$ cat src/rtl/wave_flow_ctrl.sv
// Waveform playback controller: loads DAC samples into SDRAM, then replays them at a divided rate.
// Optional WAVE_UNDERRUN_CNT_EN adds a saturating underrun_cnt output.
module wave_flow_ctrl #(
  parameter int ADDR_NBIT  = 24,
  parameter int SDRAM_NBIT = 32,
  parameter int DAC_NBIT   = 20,
  parameter int DIV_NBIT   = 16
) (
  input  logic                  mclk,
  input  logic                  rst_n,
  input  logic                  start,
  input  logic                  stop,
  input  logic [ADDR_NBIT-1:0]  cfg_len,
  input  logic [DIV_NBIT-1:0]   cfg_div,
  input  logic [15:0]           cfg_loops,
  input  logic                  ld_dv,
  input  logic [DAC_NBIT-1:0]   ld_data,
  output logic                  ld_ready,
  output logic                  sdram_wren,
  output logic [ADDR_NBIT-1:0]  sdram_waddr,
  output logic [SDRAM_NBIT-1:0] sdram_wdata,
  input  logic                  sdram_wstatus,
  output logic                  sdram_rd,
  output logic [ADDR_NBIT-1:0]  sdram_raddr,
  input  logic [SDRAM_NBIT-1:0] sdram_rdata,
  input  logic                  sdram_rdv,
  input  logic                  sdram_rstatus,
  output logic                  dac_start,
  output logic                  dac_dv,
  output logic [DAC_NBIT-1:0]   dac_data,
  output logic                  done
`ifdef WAVE_UNDERRUN_CNT_EN
  ,
  output logic [15:0]           underrun_cnt
`endif
);

  typedef enum logic [1:0] {S_IDLE, S_LOAD, S_PLAY} state_e;

  state_e                state_q, state_d;
  logic [ADDR_NBIT-1:0]  len_q, len_d, wcnt_q, wcnt_d, rcnt_q, rcnt_d, waddr_q, waddr_d;
  logic [DIV_NBIT-1:0]   div_q, div_d, dcnt_q, dcnt_d;
  logic [15:0]           loop_q, loop_d;
  logic                  inf_q, inf_d, wren_q, wren_d, done_q, done_d;
  logic [SDRAM_NBIT-1:0] wdata_q, wdata_d;
  logic                  to_idle;
  logic                  unused_rdata;

  // wcnt reaching len means every sample has been accepted; hold off further loads.
  assign ld_ready  = (state_q == S_LOAD) && sdram_wstatus && !stop && (wcnt_q != len_q);
  assign dac_start = (state_q == S_PLAY) && (dcnt_q == '0);
  assign sdram_rd  = dac_start && sdram_rstatus && !stop;

  assign sdram_wren   = wren_q;
  assign sdram_waddr  = waddr_q;
  assign sdram_wdata  = wdata_q;
  assign sdram_raddr  = rcnt_q;
  assign done         = done_q;
  assign dac_dv       = sdram_rdv;
  assign dac_data     = sdram_rdata[DAC_NBIT-1:0];
  assign unused_rdata = ^sdram_rdata;

  always_comb begin
    state_d = state_q;
    len_d   = len_q;
    div_d   = div_q;
    loop_d  = loop_q;
    inf_d   = inf_q;
    wcnt_d  = wcnt_q;
    rcnt_d  = rcnt_q;
    dcnt_d  = dcnt_q;
    waddr_d = waddr_q;
    wdata_d = wdata_q;
    wren_d  = 1'b0;
    done_d  = 1'b0;
    to_idle = 1'b0;
    case (state_q)
      S_IDLE: begin
        if (start) begin
          state_d = S_LOAD;
          len_d   = (cfg_len == '0) ? ADDR_NBIT'(1) : cfg_len;
          div_d   = cfg_div;
          loop_d  = cfg_loops;
          inf_d   = (cfg_loops == '0);
          wcnt_d  = '0;
          rcnt_d  = '0;
          dcnt_d  = '0;
        end
      end
      S_LOAD: begin
        if (stop) begin
          to_idle = 1'b1;
        end else begin
          if (ld_dv && ld_ready) begin
            wren_d  = 1'b1;
            waddr_d = wcnt_q;
            wdata_d = SDRAM_NBIT'(ld_data);
            wcnt_d  = wcnt_q + ADDR_NBIT'(1);
          end
          if (wren_q && (waddr_q == len_q - ADDR_NBIT'(1))) begin
            state_d = S_PLAY;
            wcnt_d  = '0;
            rcnt_d  = '0;
            dcnt_d  = '0;
          end
        end
      end
      S_PLAY: begin
        if (stop) begin
          to_idle = 1'b1;
        end else begin
          dcnt_d = (dcnt_q == div_q) ? '0 : dcnt_q + DIV_NBIT'(1);
          // An underrun tick issues no read, so raddr simply holds.
          if (sdram_rd) begin
            if (rcnt_q == len_q - ADDR_NBIT'(1)) begin
              rcnt_d = '0;
              if (!inf_q) begin
                if (loop_q == 16'd1) to_idle = 1'b1;
                else                 loop_d  = loop_q - 16'd1;
              end
            end else begin
              rcnt_d = rcnt_q + ADDR_NBIT'(1);
            end
          end
        end
      end
      default: to_idle = 1'b1;
    endcase
    if (to_idle) begin
      state_d = S_IDLE;
      done_d  = 1'b1;
      wren_d  = 1'b0;
      wcnt_d  = '0;
      rcnt_d  = '0;
      dcnt_d  = '0;
      waddr_d = '0;
    end
  end

  always_ff @(posedge mclk or negedge rst_n) begin
    if (!rst_n) begin
      state_q <= S_IDLE;
      len_q   <= '0;
      div_q   <= '0;
      loop_q  <= '0;
      inf_q   <= 1'b0;
      wcnt_q  <= '0;
      rcnt_q  <= '0;
      dcnt_q  <= '0;
      waddr_q <= '0;
      wdata_q <= '0;
      wren_q  <= 1'b0;
      done_q  <= 1'b0;
    end else begin
      state_q <= state_d;
      len_q   <= len_d;
      div_q   <= div_d;
      loop_q  <= loop_d;
      inf_q   <= inf_d;
      wcnt_q  <= wcnt_d;
      rcnt_q  <= rcnt_d;
      dcnt_q  <= dcnt_d;
      waddr_q <= waddr_d;
      wdata_q <= wdata_d;
      wren_q  <= wren_d;
      done_q  <= done_d;
    end
  end

`ifdef WAVE_UNDERRUN_CNT_EN
  logic [15:0] ucnt_q, ucnt_d;

  always_comb begin
    ucnt_d = ucnt_q;
    if ((state_q == S_IDLE) && start)
      ucnt_d = '0;
    else if (dac_start && !sdram_rstatus && (ucnt_q != 16'hFFFF))
      ucnt_d = ucnt_q + 16'd1;
  end

  always_ff @(posedge mclk or negedge rst_n) begin
    if (!rst_n) ucnt_q <= '0;
    else        ucnt_q <= ucnt_d;
  end

  assign underrun_cnt = ucnt_q;
`endif

endmodule

$ cat config.mk
export PLATFORM = asap7
export DESIGN_NAME = wave_flow_ctrl
export DESIGN_NICKNAME = d
export VERILOG_FILES = /design/src/rtl/wave_flow_ctrl.sv
export SDC_FILE = /design/constraint.sdc
export NUM_CORES = 1
export LEC_CHECK = 0
export BUFFER_PORTS_ARGS = -buffer_cell BUFx2_ASAP7_75t_R
export CAP_MARGIN = 40
export CORE_ASPECT_RATIO = 1.75
export CORE_UTILIZATION = 40
export CORNER = WC
export CTS_CLUSTER_DIAMETER = 25
export CTS_CLUSTER_SIZE = 25
export DETAILED_ROUTE_END_ITERATION = 6
export PLACE_DENSITY = 0.64
export SYNTH_ARGS = -nofsm -noshare
export SYNTH_HDL_FRONTEND = slang
export SYNTH_SLANG_ARGS = --single-unit
$ cat constraint.sdc
# times in ps, capacitances in fF
create_clock -name mclk -period 802 [get_ports mclk]
set_input_delay 40.1 -clock mclk [delete_from_list [all_inputs] [get_ports mclk]]
set_output_delay 40.1 -clock mclk [all_outputs]
set_load 1 [all_outputs]
==> results of run 1 <==
## area by class of cell
| type | count | area share |
|---|---|---|
| Multi-Input combinational cell | 803 | 0.423 |
| Sequential cell | 169 | 0.310 |
| Timing Repair Buffer | 359 | 0.130 |
| Tie cell | 181 | 0.0383 |
| Tap cell | 198 | 0.0280 |
| Inverter | 125 | 0.0265 |
| Clock buffer | 17 | 0.0257 |
| Clock inverter | 15 | 0.0183 |
## worst register-to-register path: cells and delay by family, from the launching register on
kind	cells	stage delay (ps)
buffers and inverters	1	54
AO/OA/AOI/OAI	3	165
AND/OR/NAND/NOR	5	325
XOR/XNOR	2	114
flip-flops	1	91
## cells in the final DEF, fill, tap and decap left out, drive strengths merged, types with 38 or more instances in the layout
master       n
BUF        376
NOR2        67
AND3        91
XNOR2       57
AO21       108
INV        131
DFFASRHQN  169
AND2        64
TIEHI      169
NAND2       38
## layer usage
| metal | vias to the layer above | share of wire | global-route usage |
|---|---|---|---|
| M5 | 0 | 0.032 | 0.0281 |
| M4 | 144 | 0.092 | 0.0246 |
| M3 | 874 | 0.55 | 0.240 |
| M1 | 4897 | - | - |
| M6 | 0 | 0 | 0 |
| M7 | - | 0 | 0 |
| M2 | 7433 | 0.33 | 0.210 |
## repair_timing
item,CTS,global route
endpoints found under the hold margin,137,0
endpoints found under the setup margin,0,26
hold buffers,127,0
## power by group through the flow
stage               sequential, mW  combinational (mW)  clock [mW]
detailed placement           0.292               0.515           0
floorplan                    0.276               0.431           0
global placement             0.292               0.510           0
finish                       0.290               0.529       0.231
global route                 0.293               0.551       0.239
CTS                          0.289               0.524       0.233
## metrics by stage
step                      hold WS, ps  cells  power (mW)  setup WS [ps]
after detailed placement         64.0   1708       0.807           15.7
after floorplan                  11.9   1411       0.708          -23.8
final                            6.15   1867        1.05           19.1
after CTS                        1.76   1867        1.05           9.70
after global routing             2.42   1867        1.08           5.15
after global placement           60.9   1708       0.802           20.2
## registers in the layout (all words and copies together), names as in the netlist
register	cells
dcnt_q	16
div_q	16
done	1
inf_q	1
len_q	24
loop_q	16
sdram_raddr	24
sdram_waddr	24
sdram_wdata	20
sdram_wren	1
state_q	2
wcnt_q	24
## cell families (layout without fill, tap and decap cells)
kind of cell	after synthesis	in the layout	synth area share
buffers and inverters	258	516	0.0917
xor gates and xnor gates	90	90	0.0866
other	2	181	0.000525
DFF	169	169	0.384
and+or+nand+nor	424	424	0.240
AOI/OAI and AO/OA	289	289	0.197
## worst min path at each step
| stage | start | end | cells past startpoint |
|---|---|---|---|
| global route | ld_dv | sdram_waddr[10]$_DFFE_PN0P_ | 4 |
| floorplan | rst_n | dcnt_q[0]$_DFFE_PN0P_ | 0 |
| detailed placement | rst_n | dcnt_q[13]$_DFFE_PN0P_ | 1 |
| finish | rst_n | dcnt_q[13]$_DFFE_PN0P_ | 4 |
| global placement | rst_n | dcnt_q[13]$_DFFE_PN0P_ | 1 |
| CTS | cfg_div[6] | div_q[6]$_DFFE_PN0P_ | 4 |
==> run summary, run 1 <==
GPL Wtd Cong -> 0.617
Placed cell areas -> 188 sq um
Status -> completed
Sw Pwr -> 426 uW
M3 routed wirelength -> 2430 um
Post-layout min period -> 783 ps
P_int -> 622 uW
Ys Warns -> 1
Pin count of the biggest net entering global routing -> 80
Core ar. -> 411 sq um
Gr usage total -> 0.104
Vias in the first global route -> 12000
Slew at the pin with the worst max-slew slack -> 247 ps
Finished Cell Area -> 207 sq um
Cell depth of the worst flop-to-flop path -> 11
Combinational Power Share -> 0.504
Main synth FF type -> DFFASRHQNx1
PwrDens -> 5090 nW/um^2
Post-synthesis sequential area ratio -> 0.384
CP Launch Point -> len_q[0]$_DFFE_PN0P_
Fin. Hold Viols -> 0
Unrepaired setup endpoints after global routing -> false
Final Slew Violations -> 0
Data required, critical path -> 882 ps
Worst skew pair latency -> 120 ps
Longest Clk Path Bufs -> 2
R2r endpoint -> dcnt_q[7]$_DFFE_PN0P_
# fillers -> 2114
Final setup violating endpoints -> 0
# DRC -> 0
Multi-input gate area in the final layout -> 87.3 sq um
Setup TNS -> 0 ps
CTS sink cnt -> 169
Register area -> 64.1 sq um
WP data arrival -> 863 ps
Post-Syn Instances -> 1232
Die area -> 505 sq um
Antenna viol nets, final -> 0
Post-synth ARST share -> 1.00
Synth top area share -> 0.384
Drt pass-1 iters -> 4
Synth unique cells -> 33
I/O Buffers -> 155
Synthesized area per cell -> 0.135 sq um
CP Launch Type -> flip-flop
Clock network power share -> 0.220
Root Driver -> BUFx8
Net Sw Frac -> 0.406
Final nets -> 1772
Worst-path cell chain -> AND4x1, BUFx2, AND2x2, XNOR2x2, XNOR2x2, AND5x1, AND5x1, OA21x2, AND3x1, AO21x1, OA211x2
M4 wire len -> 407 um
Worst path bufs/invs -> 1
Via Count -> 13300
DR iter-0 viols -> 285
Top post-synthesis cells by area -> DFFASRHQNx1, AO21x1, XNOR2x2, BUFx2, AND3x1
Maximum vdd drop -> 2.43 mV
Hold crit path type -> in -> async
Family with the most delay on the worst path -> simple AND/OR/NAND/NOR gates
Initial Utilization -> 0.405
Post-CTS Setup Repair Bufs -> 0
Crit path kind -> reg -> reg
WL M2 -> 1440 um
Max-Cap Viols -> 0
Reg2reg start -> len_q[0]$_DFFE_PN0P_
Vias per cell -> 7.15
Post-layout util -> 0.502
Commonest cells in the netlist -> DFFASRHQNx1, BUFx2, INVx1
CP max FO -> 16
Proportion of layout cells with a drive suffix above 1 -> 0.365
Crit path largest cell delay -> 91 ps
Die span in x -> 17.4 um
DR WL/cell -> 2.36 um
Leak -> 2110 nW
N_diodes -> 0
Leading area contributor after synthesis -> DFFASRHQNx1
# rows -> 99
Worst-path clk slew -> 24 ps
Setup crit end -> dcnt_q[7]$_DFFE_PN0P_
First-pass GRT wire length -> 6600 um
Routed wire length -> 4410 um
TritonCTS clock tree -> done
Worst Setup End Kind -> flip-flop
H-tree depth -> 4
Final period utilization -> 0.976
Skew final -> 13.8 ps
IO Count -> 222
Gr ovfl total -> 0
Area growth syn-to-layout -> 24.0%
Slew margin rel. -> 0.228
Synthesized cell area -> 167 sq um
Most numerous cell in the Yosys netlist -> DFFASRHQNx1
Achievable frequency -> 1280 MHz
Slowest-stage cell, CP -> OA21x2
Dpl hpwl -> 3350 um
Seq cells post-synth -> 169
Cell depth of the worst setup path -> 11
Reg power frac -> 0.276
Reg-to-reg slack, setup -> 19 ps
Total CTS buffers -> 17
Vert. Die Dim -> 29.0 um
Note: power is estimated with default switching activity, not from simulation.
==> inputs of run 2 (changes only) <==
- ABC_AREA: unset -> 1
- PLACE_DENSITY: 0.64 -> unset
- PLACE_DENSITY_LB_ADDON: unset -> 0.2
==> run 2 against run 1 <==
Effect of this change: critical path type unchanged; worst hold slack got worse by 0.66 ps; core utilization down 0.85 points; fmax rose by 0.30%; sequential cell count stayed put; power increased by 8.3%; largest cell class unchanged.
==> run summary, run 2 <==
Slowest-stage cell, CP -> DFFASRHQNx1
Hold crit path type -> in -> reg
Vias per cell -> 6.33 (-11%)
Post-synth ARST share -> 1.00 (unchanged)
Achievable frequency -> 1280 MHz (+0.30%)
Post-layout util -> 0.494 (-0.00851)
First-pass GRT wire length -> 6860 um (+4.0%)
N_diodes -> 0 (unchanged)
Unrepaired setup endpoints after global routing -> false
Drt pass-1 iters -> 4 (unchanged)
Reg2reg start -> len_q[3]$_DFFE_PN0P_
Fin. Hold Viols -> 0 (unchanged)
Crit path largest cell delay -> 101 ps (+11 ps)
Post-layout min period -> 781 ps (-2.32 ps)
Most frequent cells in the layout -> BUFx2, NAND2x1, NOR2x1
Gr ovfl total -> 0 (unchanged)
Register area -> 64.1 sq um (unchanged)
Main synth FF type -> DFFASRHQNx1
TritonCTS clock tree -> done
Leak -> 2380 nW (+13%)
Reg-to-reg slack, setup -> 21 ps (+2 ps)
Most common cell on crit path -> NOR2x1
CP Launch Point -> len_q[3]$_DFFE_PN0P_
Final period utilization -> 0.973 (-0.00289)
Total CTS buffers -> 17 (unchanged)
Multi-input gate area in the final layout -> 111 sq um (+28%)
Min-Delay Path Depth -> 4
Die area -> 572 sq um (+13%)
Root Driver -> BUFx8
Core ar. -> 471 sq um (+15%)
Seq cells post-synth -> 169 (unchanged)
Skew final -> 10.1 ps (-3.66 ps)
Post-synthesis sequential area ratio -> 0.336 (-0.0487)
GPL Wtd Cong -> 0.574 (-6.9%)
Final setup violating endpoints -> 0 (unchanged)
Leading area contributor after synthesis -> DFFASRHQNx1
Pin count of the biggest net entering global routing -> 81 (+1.3%)
I/O Buffers -> 155 (unchanged)
Die span in x -> 18.5 um (+6.2%)
Commonest non-fill, non-tap cell in the layout -> BUFx2
DR iter-0 viols -> 199 (-30%)
Cell depth of the worst flop-to-flop path -> 17 (+6)
Non-Filler Instances -> 2182 (+17%)
Cells after DPL -> 2006 (+17%)
Synthesized area per cell -> 0.127 sq um (-5.8%)
Longest Clk Path Bufs -> 2 (unchanged)
Hold Crit Start -> ld_data[9]
Antenna viol nets, final -> 0 (unchanged)
Initial Utilization -> 0.405 (about the same)
IO Count -> 222 (unchanged)
# fillers -> 2625 (+24%)
DR WL/cell -> 1.99 um (-16%)
Gr usage total -> 0.0936 (-0.0106)
Dpl hpwl -> 3500 um (+4.3%)
WP data arrival -> 860 ps (-2 ps)
Routed wire length -> 4350 um (-1.5%)
CTS sink cnt -> 169 (unchanged)
Final nets -> 2074 (+17%)
Top post-synthesis cells by area -> DFFASRHQNx1, NAND2x1, NOR2x1, OAI21x1, XOR2x2
Synth unique cells -> 35 (+6.1%)
Vias in the first global route -> 13400 (+11%)
Synthesized cell area -> 191 sq um (+15%)
Slew at the pin with the worst max-slew slack -> 285 ps (+38.5 ps)
Hold Path Sink -> sdram_wdata[9]$_DFFE_PN0P_
Proportion of layout cells with a drive suffix above 1 -> 0.298 (-0.0669)
Worst skew pair latency -> 118 ps (-2 ps)
# rows -> 106 (+7.1%)
PwrDens -> 4890 nW/um^2 (-3.9%)
M3 routed wirelength -> 2500 um (+2.8%)
Maximum vdd drop -> 2.57 mV (+5.8%)
Synth top area share -> 0.336 (-0.0487)
Crit path kind -> reg -> reg
Ys Warns -> 1 (unchanged)
Data required, critical path -> 882 ps (about the same)
R2r endpoint -> dcnt_q[11]$_DFFE_PN0P_
CP Launch Type -> flip-flop
Slew margin rel. -> 0.108 (-0.120)
Status -> completed
Most numerous cell in the Yosys netlist -> NAND2x1
M4 wire len -> 241 um (-41%)
Max-Cap Viols -> 0 (unchanged)
Vert. Die Dim -> 30.9 um (+6.5%)
Worst Setup End Kind -> flip-flop
Via Count -> 13800 (+3.5%)
Worst-path clk slew -> 21 ps (-3 ps)
CP max FO -> 9 (-7)
H-tree depth -> 4 (unchanged)
WL M2 -> 1480 um (+2.8%)
Commonest cells in the netlist -> NAND2x1, NOR2x1, INVx1
Final Slew Violations -> 0 (unchanged)
Area growth syn-to-layout -> 21.9%
# DRC -> 0 (unchanged)
Post-Syn Instances -> 1497 (+22%)
Worst-path cell chain -> BUFx2, NAND2x1, NOR2x1, NAND2x2, BUFx2, NOR3x1, NOR2x1, XOR2x2, NAND2x1, NOR2x1, NAND3x1, OAI21x1, BUFx2, NAND2x2, BUFx3, AOI21x1, NOR2x1
-- run 2: what timing repair did --
action	in CTS	in global routing
setup buffers	5	2
pin swaps	2	3
endpoints found under the hold margin	134	1
hold buffers	137	1
setup endpoints to repair	6	44
-- run 2: critical path: cells and delay by family (launching register included) --
family,cells,cell delay (ps)
flip-flops,1,101
AND/OR/NAND/NOR,10,293
buffers and inverters,4,207
AO/OA/AOI/OAI,2,84
XOR/XNOR,1,52
-- run 2: per-layer routing --
| metal | track usage | up-vias | part of all wire |
|---|---|---|---|
| M7 | 0 | - | 0 |
| M6 | 0.000221 | 0 | 0 |
| M5 | 0.0267 | 4 | 0.031 |
| M4 | 0.0190 | 134 | 0.055 |
| M3 | 0.221 | 500 | 0.57 |
| M2 | 0.182 | 7703 | 0.34 |
| M1 | - | 5473 | - |
-- run 2: layout make-up --
cell class              count  area share
multi-input cells        1043       0.479
flip-flops and latches    169       0.275
repair buffers            363       0.120
inverters                 183      0.0348
tie cells                 181      0.0340
well taps                 212      0.0266
clock buffers              23      0.0257
clock inverters             8     0.00514
-- run 2: cell families after synthesis --
kind of cell           synth area share
XOR/XNOR                         0.0934
buffers and inverters            0.0820
other                          0.000458
flip-flops                        0.336
AO/OA/AOI/OAI                     0.180
AND/OR/NAND/NOR                   0.309
-- run 2: where the power goes --
part	switching, mW	internal [mW]
Clock	0.0857	0.127
Combinational	0.360	0.280
Sequential	0.0532	0.229
Total	0.499	0.636
-- run 2: through the flow --
step | worst slack, ps | power, mW | instance area (sq um) | setup TNS [ps] | hold slack, ps
6_report | 21.4 | 1.14 | 233 | 0 | 5.49
5_1_grt | 0.733 | 1.19 | 233 | 0 | 0.201
3_5_place_dp | -6.29 | 0.912 | 214 | -31.8 | 68.4
3_3_place_gp | 4.20 | 0.907 | 214 | 0 | 68.3
4_1_cts | 12.8 | 1.14 | 232 | 0 | 0.299
2_1_floorplan | 6.45 | 0.805 | 199 | 0 | 11.9
-- run 2: worst max-delay path by stage --
stage,end,slack [ps],cells after the start
final,dcnt_q[11]$_DFFE_PN0P_,21,17
after global routing,dcnt_q[8]$_DFFE_PN0P_,0.7,17
after CTS,dcnt_q[2]$_DFFE_PN0P_,13,18
after detailed placement,dcnt_q[8]$_DFFE_PN0P_,-6,17
after global placement,dcnt_q[9]$_DFFE_PN0P_,4,18
after floorplan,wcnt_q[0]$_DFFE_PN0P_,6,19
==> inputs of run 3 (changes only) <==
- BUFFER_PORTS_ARGS: -buffer_cell BUFx2_ASAP7_75t_R -> unset
- CTS_CLUSTER_DIAMETER: 25 -> 50
- DONT_BUFFER_PORTS: unset -> 1
==> run 3 against run 2 <==
Effect of this change: clock skew grew 0.11 ps; register-to-register slack gained 13 ps; sequential power is essentially flat; global-route usage grew 0.35 points; non-clock buffer count shrank 36; worst hold slack lost 3.0 ps; via count shrank 0.60%; combinational power grew 4.0%; worst setup slack gained 13 ps; core utilization shrank 0.14 points; cell count shrank 1.6%; critical endpoint is now dcnt_q[12]$_DFFE_PN0P_; largest cell class unchanged; largest power group unchanged.
==> run summary, run 3 (synthesized netlist as in run 2, its figures left out) <==
Min Hold Slack -> 2.52 ps (-2.97 ps)
WL M2 -> 1480 um (+0.47%)
Via Count -> 13700 (-0.60%)
Finished Cell Area -> 232 sq um (-0.28%)
Status -> completed
Vert. Die Dim -> 30.9 um (unchanged)
Leak -> 2320 nW (-2.8%)
DR iter-0 viols -> 189 (-5.0%)
GPL Wtd Cong -> 0.550 (-4.2%)
M4 wire len -> 272 um (+13%)
Worst Setup End Kind -> flip-flop
Worst-path clk slew -> 22 ps (about the same)
# DRC -> 0 (unchanged)
Final Power -> 1.18 mW (+3.5%)
Worst skew pair latency -> 118 ps (about the same)
Longest Clk Path Bufs -> 2 (unchanged)
Achievable frequency -> 1300 MHz (+1.7%)
CP max FO -> 9 (unchanged)
Commonest non-fill, non-tap cell in the layout -> BUFx2
IO Count -> 222 (unchanged)
Die span in x -> 18.5 um (unchanged)
Routed wire length -> 4520 um (+3.9%)
Proportion of layout cells with a drive suffix above 1 -> 0.285 (-0.0127)
Gr usage total -> 0.0971 (+0.00349)
Die area -> 572 sq um (unchanged)
First-pass GRT wire length -> 7010 um (+2.2%)
Pin count of the biggest net entering global routing -> 170 (+110%)
WP data arrival -> 850 ps (-10 ps)
Reg power frac -> 0.240 (-0.008)
Sw Pwr -> 520 uW (+4.2%)
I/O Buffers -> 0 (-100%)
Data required, critical path -> 885 ps (+3 ps)
Antenna viol nets, final -> 0 (unchanged)
N_diodes -> 0 (unchanged)
Final nets -> 2038 (-1.7%)
Final setup violating endpoints -> 0 (unchanged)
Slew margin rel. -> 0.217 (+0.109)
Final period utilization -> 0.957 (-0.0167)
Vias in the first global route -> 13300 (-0.20%)
DR WL/cell -> 2.10 um (+5.6%)
Net Sw Frac -> 0.442 (+0.00321)
Vias per cell -> 6.40 (+1.0%)
Clock network power share -> 0.192 (+0.005)
Total CTS buffers -> 17 (unchanged)
Final Slew Violations -> 0 (unchanged)
Fin. Hold Viols -> 0 (unchanged)
Drt pass-1 iters -> 4 (unchanged)
Hold crit path type -> in -> async
Gr ovfl total -> 0 (unchanged)
Dpl hpwl -> 3430 um (-1.7%)
P_int -> 654 uW (+2.9%)
Core ar. -> 471 sq um (unchanged)
Setup TNS -> 0 ps (unchanged)
Maximum vdd drop -> 3.79 mV (+48%)
Root Driver -> BUFx8
Skew final -> 10.2 ps (+0.108 ps)
CP Launch Type -> flip-flop
M3 routed wirelength -> 2630 um (+5.4%)
TritonCTS clock tree -> done
Combinational Power Share -> 0.568 (+0.004)
Slew at the pin with the worst max-slew slack -> 251 ps (-34.7 ps)
H-tree depth -> 4 (unchanged)
PwrDens -> 5070 nW/um^2 (+3.7%)
Post-layout min period -> 767 ps (-13.4 ps)
CTS sink cnt -> 169 (unchanged)
Placed cell areas -> 203 sq um (-5.4%)
Crit path kind -> reg -> reg
Max-Cap Viols -> 0 (unchanged)
# rows -> 106 (unchanged)
Most frequent cells in the layout -> BUFx2, NAND2x1, NOR2x1
Initial Utilization -> 0.405 (unchanged)
Area growth syn-to-layout -> 21.6%
==> run 3: cell types whose count changed in the layout (fill, tap and decap cells not counted), moves of 3 or more <==
cell	previous run	this run
CKINVDCx6p67	2	5
BUFx2	343	302
BUFx6f	13	9
NOR2x1	203	206
BUFx4f	0	3
NOR2x2	7	4
==> run 3: per-layer routing <==
layer  GRT usage  vias to the layer above
M1             -                     5402
M2         0.184                     7645
M3         0.233                      537
M4        0.0221                      143
M5        0.0255                        4
M6      0.000221                        0
M7             0                        -
==> run 3: path summary, 6_finish.rpt <==
| kind | start | to | slack (ps) | cells after the start |
|---|---|---|---|---|
| max | len_q[7]$_DFFE_PN0P_ | dcnt_q[12]$_DFFE_PN0P_ | 35 | 18 |
| min | rst_n | sdram_wdata[15]$_DFFE_PN0P_ | 3 | 4 |
| max reg2reg | len_q[7]$_DFFE_PN0P_ | dcnt_q[12]$_DFFE_PN0P_ | 35 | 18 |
| min reg2reg | sdram_waddr[13]$_DFFE_PN0P_ | sdram_waddr[13]$_DFFE_PN0P_ | 83 | 1 |
| max in group asynchronous | rst_n | wcnt_q[17]$_DFFE_PN0P_ | 573 | 6 |
| min in group mclk | cfg_loops[9] | loop_q[9]$_DFFE_PN0P_ | 4 | 5 |
==> run 3: final cells by class <==
type	count	area, sq um
multi-input cells	1043	111
clock inverters	13	3.00
well taps	212	6.18
fillers	2528	239
tie cells	181	7.92
inverters	183	8.09
clock buffers	19	5.58
repair buffers	327	25.8
flip-flops and latches	169	64.1
==> run 3: critical path, cell delays in order (launching register included) <==
cell	delay, ps
DFFASRHQNx1	115
BUFx3	49
NAND2x1	23
NOR2x1	38
NAND2x2	44
NOR2x2	45
AOI21x1	33
INVx1	29
NAND2x1	35
AND2x2	42
NOR3x1	20
NAND3x1	27
OAI21x1	38
BUFx3	50
NAND2x2	21
BUFx4f	44
AOI21x1	21
BUFx6f	35
NOR2x1	19
==> run 3: power by group through the flow <==
stage,logic [mW],clock network (mW),registers [mW]
after global placement,0.599,0,0.285
after global routing,0.704,0.234,0.287
after floorplan,0.535,0,0.270
after detailed placement,0.602,0,0.286
after CTS,0.663,0.229,0.284
final,0.668,0.226,0.283
==> run 3: per-stage QoR <==
stage / cells / worst slack, ps / util
2_1_floorplan: 1676 / 6.45 / -
3_3_place_gp: 1852 / -4.97 / 0.430
3_5_place_dp: 1852 / -14.5 / 0.430
4_1_cts: 2138 / 4.70 / 0.488
5_1_grt: 2147 / -0.714 / 0.492
6_report: 2147 / 34.8 / 0.492
==> run 3: what timing repair did <==
action | CTS | global route
hold buffers | 251 | 3
endpoints found under the hold margin | 253 | 54
cloned | 0 | 0
pin swaps | 3 | 2
setup buffers | 3 | 4
setup endpoints to repair | 24 | 95
